--- src/rtl/control_types.sv ---
// Shared pipeline control types: memory access size encodings and MEM-stage FSM states.
// Latency: n/a (types only).
// Backpressure: n/a (types only).
package control_types;

   // funct3 encoding of load/store width; 011, 110 and 111 are illegal.
   typedef enum logic [2:0] {
      MEMSZ_B  = 3'b000,
      MEMSZ_H  = 3'b001,
      MEMSZ_W  = 3'b010,
      MEMSZ_BU = 3'b100,
      MEMSZ_HU = 3'b101
   } mem_size_t;

   typedef enum logic [1:0] {
      MEMFSM_IDLE = 2'd0,
      MEMFSM_BUSY = 2'd1,
      MEMFSM_DONE = 2'd2
   } mem_fsm_t;

endpackage

--- src/rtl/mem_lane_align.sv ---
// Byte-lane steering for stores, lane extraction plus sign/zero extension for loads, alignment check.
// Latency: purely combinational.
// Backpressure: none.
// Ports: size (funct3), offset (addr[1:0]), store_data/load_word in; byte_en, store_lanes,
//        load_data and access_ok (legal size and naturally aligned) out.
module mem_lane_align
   import control_types::*;
(
   input  logic [2:0]  size,
   input  logic [1:0]  offset,
   input  logic [31:0] store_data,
   input  logic [31:0] load_word,
   output logic [3:0]  byte_en,
   output logic [31:0] store_lanes,
   output logic [31:0] load_data,
   output logic        access_ok
);

   logic [7:0]  sel_byte;
   logic [15:0] sel_half;

   always_comb begin
      sel_byte = load_word[7:0];
      case (offset)
         2'd0:    sel_byte = load_word[7:0];
         2'd1:    sel_byte = load_word[15:8];
         2'd2:    sel_byte = load_word[23:16];
         default: sel_byte = load_word[31:24];
      endcase
      // Halfwords are only ever taken from an even offset; offset[0] is rejected below.
      sel_half = offset[1] ? load_word[31:16] : load_word[15:0];
   end

   always_comb begin
      byte_en     = 4'b0000;
      store_lanes = 32'h0;
      load_data   = 32'h0;
      access_ok   = 1'b0;
      case (mem_size_t'(size))
         MEMSZ_B, MEMSZ_BU: begin
            access_ok   = 1'b1;
            byte_en     = 4'b0001 << offset;
            // Replicated on every lane so the byte enables alone pick the target byte.
            store_lanes = {4{store_data[7:0]}};
            load_data   = (mem_size_t'(size) == MEMSZ_B) ? {{24{sel_byte[7]}}, sel_byte}
                                                          : {24'h0, sel_byte};
         end
         MEMSZ_H, MEMSZ_HU: begin
            access_ok   = ~offset[0];
            byte_en     = 4'b0011 << offset;
            store_lanes = {2{store_data[15:0]}};
            load_data   = (mem_size_t'(size) == MEMSZ_H) ? {{16{sel_half[15]}}, sel_half}
                                                          : {16'h0, sel_half};
         end
         MEMSZ_W: begin
            access_ok   = (offset == 2'b00);
            byte_en     = 4'b1111;
            store_lanes = store_data;
            load_data   = load_word;
         end
         default: begin
            access_ok = 1'b0;
         end
      endcase
   end

endmodule

--- src/rtl/mem_access_unit.sv ---
// MEM-stage data-memory access unit: turns load/store control into word-aligned bus transactions.
// Latency: 2 stall cycles minimum (ack in first BUSY cycle); 1 stall cycle for an illegal access.
// Backpressure: mem_stall holds the upstream pipeline until bus_ack or TIMEOUT_CYCLES BUSY cycles.
// Ports: pipeline control/address/store data in; mem_data_out_mem, mem_stall, mem_fault out;
//        bus_req/bus_we/bus_addr/bus_be/bus_wdata out and bus_ack/bus_rdata in.
module mem_access_unit
   import control_types::*;
#(
   parameter int TIMEOUT_CYCLES = 16
) (
   input  logic        clk,
   input  logic        rst_n,
   input  logic        valid_mem,
   input  logic        mem_read_ctrl_mem,
   input  logic        mem_write_ctrl_mem,
   input  logic [2:0]  mem_size_ctrl_mem,
   input  logic [31:0] alu_result_mem,
   input  logic [31:0] mem_wr_data_mem,
   input  logic        flush,
   output logic [31:0] mem_data_out_mem,
   output logic        mem_stall,
   output logic        mem_fault,
   output logic        bus_req,
   output logic        bus_we,
   output logic [31:0] bus_addr,
   output logic [3:0]  bus_be,
   output logic [31:0] bus_wdata,
   input  logic        bus_ack,
   input  logic [31:0] bus_rdata
);

   localparam int            CW       = $clog2(TIMEOUT_CYCLES + 1);
   localparam logic [CW-1:0] CNT_LAST = CW'(TIMEOUT_CYCLES - 1);

   mem_fsm_t      state;
   logic [CW-1:0] cnt;
   logic          abort;

   logic          req;
   logic [3:0]    lane_be;
   logic [31:0]   lane_wdata;
   logic [31:0]   lane_load;
   logic          access_ok;

   assign req       = valid_mem & (mem_read_ctrl_mem | mem_write_ctrl_mem) & ~flush;
   // DONE is the single cycle the pipeline is released so MEM/WB captures the result.
   assign mem_stall = req & (state != MEMFSM_DONE);

   // Inputs are held stable by the stall, so the live address/size also format the read data.
   mem_lane_align u_lane_align (
      .size        (mem_size_ctrl_mem),
      .offset      (alu_result_mem[1:0]),
      .store_data  (mem_wr_data_mem),
      .load_word   (bus_rdata),
      .byte_en     (lane_be),
      .store_lanes (lane_wdata),
      .load_data   (lane_load),
      .access_ok   (access_ok)
   );

   always_ff @(posedge clk or negedge rst_n) begin
      if (!rst_n) begin
         state            <= MEMFSM_IDLE;
         cnt              <= '0;
         abort            <= 1'b0;
         bus_req          <= 1'b0;
         bus_we           <= 1'b0;
         bus_addr         <= 32'h0;
         bus_be           <= 4'b0000;
         bus_wdata        <= 32'h0;
         mem_data_out_mem <= 32'h0;
         mem_fault        <= 1'b0;
      end else begin
         case (state)
            MEMFSM_IDLE: begin
               if (req) begin
                  if (access_ok) begin
                     bus_req   <= 1'b1;
                     bus_we    <= mem_write_ctrl_mem;
                     bus_addr  <= {alu_result_mem[31:2], 2'b00};
                     bus_be    <= lane_be;
                     bus_wdata <= lane_wdata;
                     cnt       <= '0;
                     state     <= MEMFSM_BUSY;
                  end else begin
                     mem_fault        <= 1'b1;
                     mem_data_out_mem <= 32'h0;
                     state            <= MEMFSM_DONE;
                  end
               end
            end

            MEMFSM_BUSY: begin
               cnt <= cnt + 1'b1;
               if (flush) begin
                  abort <= 1'b1;
               end
               // The bus transaction always runs to ack or timeout; an abort only
               // suppresses the result and skips the DONE release cycle.
               if (bus_ack || (cnt == CNT_LAST)) begin
                  bus_req <= 1'b0;
                  if (abort || flush) begin
                     state <= MEMFSM_IDLE;
                     cnt   <= '0;
                     abort <= 1'b0;
                  end else begin
                     state            <= MEMFSM_DONE;
                     mem_fault        <= ~bus_ack;
                     mem_data_out_mem <= (bus_ack && !bus_we) ? lane_load : 32'h0;
                  end
               end
            end

            MEMFSM_DONE: begin
               state <= MEMFSM_IDLE;
               cnt   <= '0;
               abort <= 1'b0;
            end

            default: begin
               state <= MEMFSM_IDLE;
            end
         endcase
      end
   end

endmodule

--- config.mk ---
export PLATFORM = ihp-sg13g2
export DESIGN_NAME = mem_access_unit
export DESIGN_NICKNAME = d
export VERILOG_FILES = /design/src/rtl/control_types.sv /design/src/rtl/mem_lane_align.sv /design/src/rtl/mem_access_unit.sv
export SDC_FILE = /design/constraint.sdc
export NUM_CORES = 1
export LEC_CHECK = 0
export ABC_CLOCK_PERIOD_IN_PS = 2700
export BUFFER_PORTS_ARGS = -buffer_cell sg13g2_buf_2
export CAP_MARGIN = 20
export CORE_ASPECT_RATIO = 1.25
export CORE_MARGIN = 22
export CORE_UTILIZATION = 55
export DETAILED_ROUTE_END_ITERATION = 7
export PLACE_DENSITY = 0.87
export SETUP_SLACK_MARGIN = 0.05
export SYNTH_ARGS = -nofsm -noshare
export SYNTH_HDL_FRONTEND = slang
export SYNTH_SLANG_ARGS = --single-unit
--- constraint.sdc ---
create_clock -name clk -period 2.7 [get_ports clk]
set_input_delay 0.135 -clock clk [delete_from_list [all_inputs] [get_ports clk]]
set_output_delay 0.135 -clock clk [all_outputs]
set_load 0.02 [all_outputs]
==> flow_metrics.py, run 1 <==
metrics = {
    "clock_tree": {
        "cts_buffer_depth": 2,
        "cts_buffers": 17,
        "clkTransAtPathRegs_ns": 0.03,
        "cts_resized": 0,
        "clock_sinks": 109,
        "clock_latency_ns": 0.30,
        "cts_root_buffer": "buf_8",
        "cts_tree": "built",
        "hold_buffers": 0,
        "htreeDepth": 4,
        "cts_setup_buffers": 0,
    },
    "routing": {
        "vias_per_cell": 6.38,
        "drt-wirelength-per-cell_um": 32.2,
        "final_antenna_net_count": 0,
        "drc": 0,
        "routed_wl_um": 24900,
        "drt-pass1-iter-count": 5,
        "num_vias": 4925,
        "drt_iter0_markers": 290,
    },
    "yosys": {
        "yosysWarnings": 1,
        "synth_cells": 520,
        "avgSynthCellArea_um2": 18.7,
        "ys_seq_area_share_pct": 54.8,
        "yosysTopAreaCell": "dfrbpq_1",
        "synth.area.top_cells": "dfrbpq_1, mux2_1, a21oi_1, o21ai_1, nand2b_1",
        "synth_top_flop_cell": "dfrbpq_1",
        "syn_area_um2": 9750,
        "synthDistinctLibCells": 33,
        "synthDominantCellAreaShare_pct": 54.8,
        "yosys_register_bits": 109,
    },
    "setup_path": {
        "arrival_ns": 1.85,
        "worst-setup-path-type": "reg -> reg",
        "required_ns": 2.87,
        "reg2reg_from": "state[1]",
        "worst_setup_path_start_kind": "flip-flop",
        "cp_max_fo": 8,
        "r2r_cells": 7,
        "critPathCaptureType": "flip-flop",
        "r2r_end": "mem_data_out_mem[25]",
        "r2r_setup_slack_ns": 1.01,
    },
    "floorplanning": {
        "dieArea_um2": 31500,
        "ios": 210,
        "core_area_um2": 17500,
        "die_w_um": 163,
        "die_h_um": 193,
        "nWellTaps": 0,
        "start_util_pct": 55.8,
        "rows": 39,
    },
    "cells_and_area": {
        "antenna_cells": 0,
        "drive_above_1_share_pct": 29.9,
        "areaGrowthSynthToFinish_pct": 28.0,
        "nets": 877,
        "final_area_um2": 12500,
    },
    "timing": {
        "worst_slew_pin_slew_ns": 0.468,
        "min_period_over_period_pct": 62.5,
        "slew_violations": 0,
        "fin_worst_skew_ns": 0.00516,
        "hold_slack_ns": 0.0269,
        "fmax_mhz": 593,
        "rsz0062_at_grt": "false",
        "setup_viol": 0,
        "finalSetupTns_ns": 0,
        "max-slew-margin-rel_pct": 81.3,
        "hold_viol": 0,
        "drv_fanout": 1,
        "fin_crit_ns": 1.69,
    },
    "outcome": {
        "run_status": "finished, violations left",
        "violations": "fanout limit",
    },
    "global_routing": {
        "grt_pass1_wl_um": 36700,
        "first_global_vias": 4991,
        "grt_max_degree": 17,
        "gr-total-overflow": 0,
        "grt.total_usage_pct": 10.5,
        "antenna_found_initial": 0,
    },
    "pwr": {
        "powerDensity_nw_per_um2": 411,
        "power_leakage_nw": 406,
        "ir_worst_vdd_v": 0.00915,
    },
    "run": {
        "maxCapViolations": 0,
    },
    "worst_hold_path": {
        "min_from": "alu_result_mem[31]",
        "whs_path_depth": 2,
        "min_path_type": "in -> reg",
        "hold_end": "bus_addr[31]",
    },
    "placed_design": {
        "dp_hpwl_um": 20900,
        "place_area_um2": 11700,
        "io_buffer_count": 207,
        "gp_congestion": 0.632,
    },
}
power breakdown:
group	switching [W]	internal [W]	total (W)
Combinational	0.000531	0.000442	0.000973
Clock	0.000448	0.000890	0.00134
Sequential	0.000147	0.00268	0.00282
critical path, cell delays in order, from the launching register on:
cell and delay, ns:
dfrbpq_1 0.21, nand2b_1 0.16, nand2b_1 0.22, a221oi_1 0.46, buf_8 0.19, buf_1 0.14, nand2b_1 0.11, o21ai_1 0.06
cell usage in the layout, fill, tap and decap left out:
cell type,n
mux4_1,1
nand3b_1,1
inv_1,18
inv_2,1
or2_1,4
buf_8,2
dfrbpq_1,109
nand4_1,1
nand2b_1,41
xnor2_1,1
nor4_1,2
xor2_1,1
nor4_2,1
nand2b_2,1
a22oi_1,5
nand3_1,5
or4_1,1
and2_1,4
o21ai_1,59
buf_16,16
or3_1,2
buf_1,59
nor2b_1,12
a21oi_1,69
mux2_1,62
nor3_2,1
buf_2,209
nor3_1,9
a221oi_1,18
tielo,2
a21o_1,7
nand2_1,20
nor2_1,28
registers in the layout, indices dropped and copies added (netlist names), 2 cells and up:
| register | flops |
|---|---|
| mem_data_out_mem | 32 |
| cnt | 5 |
| bus_be | 4 |
| bus_wdata | 32 |
| bus_addr | 30 |
| state | 2 |
cell usage after synthesis, drive strengths merged, types with 2 or more instances:
library cell  instances
a21o                  7
a21oi                69
a221oi               18
a22oi                 5
and2                  4
buf                  38
dfrbpq              109
inv                  16
mux2                 62
nand2                20
nand2b               42
nand3                 5
nor2                 28
nor2b                12
nor3                 10
nor4                  3
o21ai                59
or2                   4
or3                   2
through the flow:
step	util [%]	cells	power (W)	setup slack [ns]
floorplan	-	521	0.00334	1.53
global placement	67.0	752	0.00378	1.13
detailed placement	67.0	752	0.00382	1.03
CTS	71.4	772	0.00516	1.01
global route	71.4	772	0.00531	0.859
finish	71.4	772	0.00513	1.01
worst max path at each step:
stage                            from                   end  slack (ns)
floorplan                      cnt[0]  mem_data_out_mem[20]        1.53
global placement    alu_result_mem[1]  mem_data_out_mem[11]        1.13
detailed placement           state[1]  mem_data_out_mem[21]        1.03
CTS                          state[1]  mem_data_out_mem[11]        1.01
global route                 state[0]  mem_data_out_mem[11]        0.86
finish                       state[1]  mem_data_out_mem[25]        1.01
cells by family after synthesis:
logic type      count (synthesis)  share of synthesized area, %
compound gates                158                          16.1
xor+xnor                        2                         0.298
buf+inv                        54                          4.89
flops                         109                          54.8
mux                            63                          11.9
other cells                     1                        0.0744
simple gates                  133                          12.0
metal layers:
layer | share of wire (%) | global-route usage, % | wire, um
Metal2 | 52 | 27.6 | 12800
Metal3 | 43 | 15.8 | 10800
Metal5 | 0.12 | 0 | 31
Metal4 | 5.0 | 0.176 | 1240
area by class of cell:
type / instances / area (um2)
fill: 779 / 5000
clock buffer: 17 / 749
tie: 2 / 14.5
multi-input combinational: 356 / 3920
inverter: 16 / 88.9
clock inverter: 3 / 16.3
sequential: 109 / 5340
timing repair buffer: 269 / 2350
(Power assumes the default switching activity.)
==> run 2: changes to the inputs <==
--- a/config.mk
+++ b/config.mk
@@ -5,14 +5,15 @@
 export SDC_FILE = /design/constraint.sdc
 export NUM_CORES = 1
 export LEC_CHECK = 0
-export ABC_CLOCK_PERIOD_IN_PS = 2700
+export ABC_AREA = 1
+export ABC_CLOCK_PERIOD_IN_PS = 1400
 export BUFFER_PORTS_ARGS = -buffer_cell sg13g2_buf_2
 export CAP_MARGIN = 20
 export CORE_ASPECT_RATIO = 1.25
 export CORE_MARGIN = 22
-export CORE_UTILIZATION = 55
+export CORE_UTILIZATION = 47
 export DETAILED_ROUTE_END_ITERATION = 7
-export PLACE_DENSITY = 0.87
+export PLACE_DENSITY = 0.77
 export SETUP_SLACK_MARGIN = 0.05
 export SYNTH_ARGS = -nofsm -noshare
 export SYNTH_HDL_FRONTEND = slang
==> constraint.sdc (replaced) <==
create_clock -name clk -period 1.4 [get_ports clk]
set_input_delay 0.07 -clock clk [delete_from_list [all_inputs] [get_ports clk]]
set_output_delay 0.07 -clock clk [all_outputs]
set_load 0.02 [all_outputs]
==> run 2 against run 1 <==
The run still ends with fanout limit unresolved. Critical endpoint is now mem_data_out_mem[21]. Clock skew increased by 0.0011 ns. Flip-flop and latch count unchanged. Largest power group unchanged. Fmax increased by 34%. Via count is 8.8% higher. Register-to-register slack worse by 0.87 ns. Cell count increased by 20%. Critical path depth up 3. Count of clock-buffer cells in the layout stayed put. Synthesized area increased by 6.7%. Sequential power up 91%. Highest routed layer is now Metal4. Synthesized cell count is 18% higher. Hold slack got worse by 0.010 ns.
==> flow_metrics.py, run 2 <==
metrics = {
    "setup_path": {
        "r2r_end": "mem_data_out_mem[21]",
        "required_ns": 1.58,
        "arrival_ns": 1.44,
        "reg2reg_from": "cnt[0]",
        "cp_max_fo": 6,
        "worst_setup_path_start_kind": "flip-flop",
        "r2r_cells": 10,
        "critPathCaptureType": "flip-flop",
        "worst-setup-path-type": "reg -> reg",
        "r2r_setup_slack_ns": 0.14,
    },
    "pwr": {
        "ir_worst_vdd_v": 0.00675,
        "power_leakage_nw": 602,
        "total_power_w": 0.00997,
        "powerDensity_nw_per_um2": 723,
    },
    "placed_design": {
        "place_area_um2": 12300,
        "gp_congestion": 0.609,
        "io_buffer_count": 207,
        "dp_hpwl_um": 21400,
    },
    "floorplanning": {
        "die_w_um": 177,
        "die_h_um": 210,
        "nWellTaps": 0,
        "rows": 43,
        "start_util_pct": 48.1,
        "core_area_um2": 21600,
        "ios": 210,
        "dieArea_um2": 37200,
    },
    "global_routing": {
        "grt.total_usage_pct": 10.2,
        "gr-total-overflow": 0,
        "first_global_vias": 5336,
        "antenna_found_initial": 0,
        "grt_max_degree": 17,
        "grt_pass1_wl_um": 41700,
    },
    "yosys": {
        "syn_area_um2": 10400,
        "yosysTopAreaCell": "dfrbpq_1",
        "ys_seq_area_share_pct": 51.4,
        "synthMostInstantiatedCell": "nand2_1",
        "avgSynthCellArea_um2": 17.0,
        "yosys_register_bits": 109,
        "yosysWarnings": 1,
        "synth.area.top_cells": "dfrbpq_1, nand2_1, mux2_1, nand2_2, a22oi_1",
        "synth_cells": 612,
        "netlist_top_cells_count": "nand2_1, dfrbpq_1, nand2_2",
        "synth_top_flop_cell": "dfrbpq_1",
        "synthDistinctLibCells": 31,
        "synthDominantCellAreaShare_pct": 51.4,
    },
    "clock_tree": {
        "clkTransAtPathRegs_ns": 0.03,
        "clock_sinks": 109,
        "htreeDepth": 4,
        "cts_root_buffer": "buf_8",
        "cts_buffers": 17,
        "cts_buffer_depth": 2,
        "clock_latency_ns": 0.30,
        "cts_tree": "built",
    },
    "cells_and_area": {
        "top_regs": "bus_wdata x32, mem_data_out_mem x32, bus_addr x30",
        "final_area_um2": 13800,
        "drive_above_1_share_pct": 34.9,
        "areaGrowthSynthToFinish_pct": 32.6,
        "fillers": 1073,
        "layout_commonest_cell": "buf_2",
        "final_cell_mix": "buf_2, nand2_1, dfrbpq_1",
        "antenna_cells": 0,
        "nets": 1030,
        "utilization_pct": 63.8,
    },
    "routing": {
        "drt-pass1-iter-count": 4,
        "wl_metal3_um": 12900,
        "dr_wl_metal4_um": 1180,
        "wl_metal2_um": 14700,
        "drt-wirelength-per-cell_um": 31.1,
        "drt_iter0_markers": 294,
        "final_antenna_net_count": 0,
        "vias_per_cell": 5.79,
        "drc": 0,
        "num_vias": 5358,
        "routed_wl_um": 28800,
    },
    "worst_hold_path": {
        "min_from": "mem_wr_data_mem[22]",
        "min_path_type": "in -> reg",
        "hold_end": "bus_wdata[22]",
        "whs_path_depth": 3,
    },
    "run": {
        "maxCapViolations": 0,
    },
    "timing": {
        "worst_slew_pin_slew_ns": 0.280,
        "fin_crit_ns": 1.26,
        "setup_viol": 0,
        "rsz0062_at_grt": "false",
        "min_period_over_period_pct": 89.9,
        "slew_violations": 0,
        "drv_fanout": 1,
        "hold_slack_ns": 0.0168,
        "hold_viol": 0,
        "fin_worst_skew_ns": 0.00631,
        "fmax_mhz": 794,
        "finalSetupTns_ns": 0,
        "max-slew-margin-rel_pct": 88.8,
    },
    "outcome": {
        "violations": "fanout limit",
        "run_status": "finished, violations left",
    },
}
run 2: how the worst max path moves through the flow:
| stage | end | depth (start not counted) | slack, ns | from |
|---|---|---|---|---|
| final | mem_data_out_mem[21] | 10 | 0.14 | cnt[0] |
| after global routing | mem_data_out_mem[4] | 10 | 0.05 | state[0] |
| after floorplan | mem_data_out_mem[16] | 9 | 0.30 | cnt[0] |
| after detailed placement | bus_addr[21] | 7 | 0.04 | state[1] |
| after global placement | mem_data_out_mem[25] | 10 | 0.18 | cnt[0] |
| after CTS | bus_addr[16] | 7 | 0.05 | state[0] |
run 2: through the flow:
stage                     setup WS, ns  std cells
after global routing            0.0508        925
after global placement           0.177        859
after detailed placement        0.0437        860
after CTS                       0.0536        923
after floorplan                  0.305        613
final                            0.141        925
run 2: critical path, cell delays in order, from the launching register on:
cell      delay (ns)
dfrbpq_1        0.22
nand2_2         0.08
nor2b_2         0.08
nand3_1         0.12
nand2_2         0.09
nand2_2         0.08
nor2_2          0.17
inv_8           0.06
buf_1           0.15
nand2_2         0.05
nand2_2         0.04
run 2: power by group:
part           total [W]  switching (W)  internal (W)
Clock            0.00262       0.000902       0.00172
Sequential       0.00539       0.000278       0.00511
Combinational    0.00196        0.00111      0.000847
Total            0.00997        0.00229       0.00767
run 2: area by class of cell:
type                       instances  area (um2)  area share (%)
sequential                       109        5340            38.7
multi-input combinational        435        4230            30.6
timing repair buffer             327        3250            23.6
clock buffer                      17         749            5.43
inverter                          32         194            1.41
clock inverter                     3        16.3           0.118
tie                                2        14.5           0.105
run 2: metal layers:
layer,track usage [%],vias up,part of all wire [%]
Metal1,-,2709,-
Metal2,26.3,2478,51
Metal3,15.7,171,45
Metal4,0,0,4.1
Metal5,0,-,0
run 2: cell families (layout without fill, tap and decap cells):
group	Yosys count	in the layout	synth area share [%]
AND/OR/NAND/NOR	306	306	25.1
flip-flops	109	109	51.4
buffers and inverters	67	379	7.96
other	1	2	0.0698
AO/OA/AOI/OAI	85	85	7.97
XOR/XNOR	3	3	0.419
multiplexers	41	41	7.15
run 2: what timing repair did:
action	in CTS	in global routing
setup endpoints to repair	0	25
setup buffers	0	2
hold buffers	43	0
endpoints found under the hold margin	43	0
resized for setup	0	5
==> run 3: changes to the inputs <==
--- a/config.mk
+++ b/config.mk
@@ -13,7 +13,7 @@
 export CORE_MARGIN = 22
 export CORE_UTILIZATION = 47
 export DETAILED_ROUTE_END_ITERATION = 7
-export PLACE_DENSITY = 0.77
+export PLACE_DENSITY = 0.79
 export SETUP_SLACK_MARGIN = 0.05
 export SYNTH_ARGS = -nofsm -noshare
 export SYNTH_HDL_FRONTEND = slang
==> run 3 against run 2 <==
The run still ends with fanout limit unresolved. Hold slack worse by 0.0028 ns. Critical path depth decreased by 1. Clock power barely moved. Die area did not move. Cell count is 0.43% higher. Clock skew is 0.0031 ns lower. Cell area decreased by 0.15%. Sequential share of layout area grew 0.056 points.
==> flow_metrics.py, run 3 (synthesized netlist as in run 2, its figures left out) <==
metrics = {
    "floorplanning": {
        "start_util_pct": 48.1,
        "die_h_um": 210,
        "rows": 43,
        "nWellTaps": 0,
        "ios": 210,
        "die_w_um": 177,
        "core_area_um2": 21600,
        "dieArea_um2": 37200,
    },
    "timing": {
        "min_period_over_period_pct": 90.5,
        "setup_viol": 0,
        "max-slew-margin-rel_pct": 89.2,
        "hold_viol": 0,
        "fin_worst_skew_ns": 0.00326,
        "worst_slew_pin_slew_ns": 0.272,
        "finalSetupTns_ns": 0,
        "fin_crit_ns": 1.27,
        "fmax_mhz": 789,
        "drv_fanout": 1,
        "setup_ws_ns": 0.133,
        "slew_violations": 0,
        "rsz0062_at_grt": "false",
    },
    "cells_and_area": {
        "layout_commonest_cell": "buf_2",
        "areaGrowthSynthToFinish_pct": 32.5,
        "drive_above_1_share_pct": 35.1,
        "top_regs": "bus_wdata x32, mem_data_out_mem x32, bus_addr x30",
        "antenna_cells": 0,
        "nets": 1034,
        "fillers": 1068,
        "final_area_um2": 13800,
        "final_cell_mix": "buf_2, nand2_1, dfrbpq_1",
        "stdcell_count": 929,
    },
    "setup_path": {
        "startpoint": "mem_write_ctrl_mem",
        "cp_max_fo": 8,
        "arrival_ns": 1.44,
        "worst-setup-path-type": "in -> reg",
        "worst_setup_path_start_kind": "input pin",
        "r2r_end": "mem_data_out_mem[24]",
        "critPathCaptureType": "flip-flop",
        "r2r_setup_slack_ns": 0.13,
        "cp-endpoint": "bus_addr[24]",
        "reg2reg_from": "cnt[0]",
        "required_ns": 1.57,
        "r2r_cells": 10,
    },
    "routing": {
        "routed_wl_um": 29300,
        "dr_wl_metal4_um": 1640,
        "topRoutingLayerUsed": "Metal5",
        "num_vias": 5485,
        "drt-wirelength-per-cell_um": 31.5,
        "drc": 0,
        "wl_metal3_um": 12600,
        "drt_iter0_markers": 407,
        "drt-pass1-iter-count": 4,
        "vias_per_cell": 5.90,
        "final_antenna_net_count": 0,
        "wl_metal2_um": 15000,
    },
    "outcome": {
        "run_status": "finished, violations left",
        "violations": "fanout limit",
    },
    "clock_tree": {
        "htreeDepth": 4,
        "clock_latency_ns": 0.29,
        "cts_root_buffer": "buf_8",
        "cts_buffers": 17,
        "cts_tree": "built",
        "clock_sinks": 109,
        "clkTransAtPathRegs_ns": 0.03,
        "cts_buffer_depth": 2,
    },
    "placed_design": {
        "io_buffer_count": 207,
        "place_area_um2": 12300,
        "pre_cts_ws_ns": 0.0851,
        "gp_congestion": 0.611,
        "dp_hpwl_um": 21400,
        "dp.cells": 865,
    },
    "run": {
        "maxCapViolations": 0,
    },
    "global_routing": {
        "grt_max_degree": 17,
        "gr-total-overflow": 0,
        "antenna_found_initial": 0,
        "first_global_vias": 5489,
        "grt_pass1_wl_um": 42600,
        "grt.total_usage_pct": 10.5,
    },
    "pwr": {
        "total_power_w": 0.0100,
        "power_leakage_nw": 603,
        "ir_worst_vdd_v": 0.0197,
        "powerDensity_nw_per_um2": 726,
    },
    "worst_hold_path": {
        "min_path_type": "in -> reg",
    },
}
-- run 3: timing repair --
| action | CTS | global route |
|---|---|---|
| endpoints found under the setup margin | 1 | 30 |
| cloned | 0 | 0 |
| resized for setup | 0 | 8 |
| setup buffers | 1 | 1 |
| hold buffers | 42 | 0 |
| endpoints found under the hold margin | 42 | 0 |
| pin swaps | 1 | 2 |
-- run 3: metal layers --
| layer | global-route usage, % | up-vias |
|---|---|---|
| Metal5 | 0 | - |
| Metal4 | 0.480 | 2 |
| Metal3 | 15.5 | 227 |
| Metal2 | 27.1 | 2539 |
| Metal1 | - | 2717 |
-- run 3: stage by stage --
step,hold WS (ns),utilization [%]
2_1_floorplan,0.167,-
4_1_cts,0.000678,63.6
5_1_grt,0.0114,63.7
6_report,0.0139,63.7
3_5_place_dp,0.261,56.9
3_3_place_gp,0.263,56.9
-- run 3: worst min-delay path by stage --
stage | startpoint | end | slack (ns) | cells past startpoint
floorplan | rst_n | abort | 0.17 | 0
global placement | alu_result_mem[3] | bus_addr[3] | 0.26 | 2
detailed placement | alu_result_mem[6] | bus_addr[6] | 0.26 | 2
CTS | mem_wr_data_mem[16] | bus_wdata[16] | 0.0007 | 3
global route | mem_wr_data_mem[29] | bus_wdata[29] | 0.01 | 4
finish | mem_wr_data_mem[16] | bus_wdata[16] | 0.01 | 3
-- run 3: cell type report --
type	count	area [um2]	share of cell area, %
Clock inverter	3	16.3	0.119
Clock buffer	17	749	5.44
Multi-Input combinational cell	435	4220	30.7
Timing Repair Buffer	331	3240	23.5
Tie cell	2	14.5	0.105
Sequential cell	109	5340	38.8
Inverter	32	194	1.41
-- run 3: where the power goes --
| group | internal (W) | switching, W |
|---|---|---|
| registers | 0.00511 | 0.000271 |
| clock network | 0.00172 | 0.000924 |
| logic | 0.000844 | 0.00113 |
-- run 3: worst max-delay path, stage by stage --
cell and delay, ns:
dlygate4sd3_1 0.34, buf_2 0.07, nor2_1 0.03, nor2_1 0.08, nand2_1 0.10, nor2_1 0.10
buf_2 0.17, buf_1 0.23, mux2_1 0.23
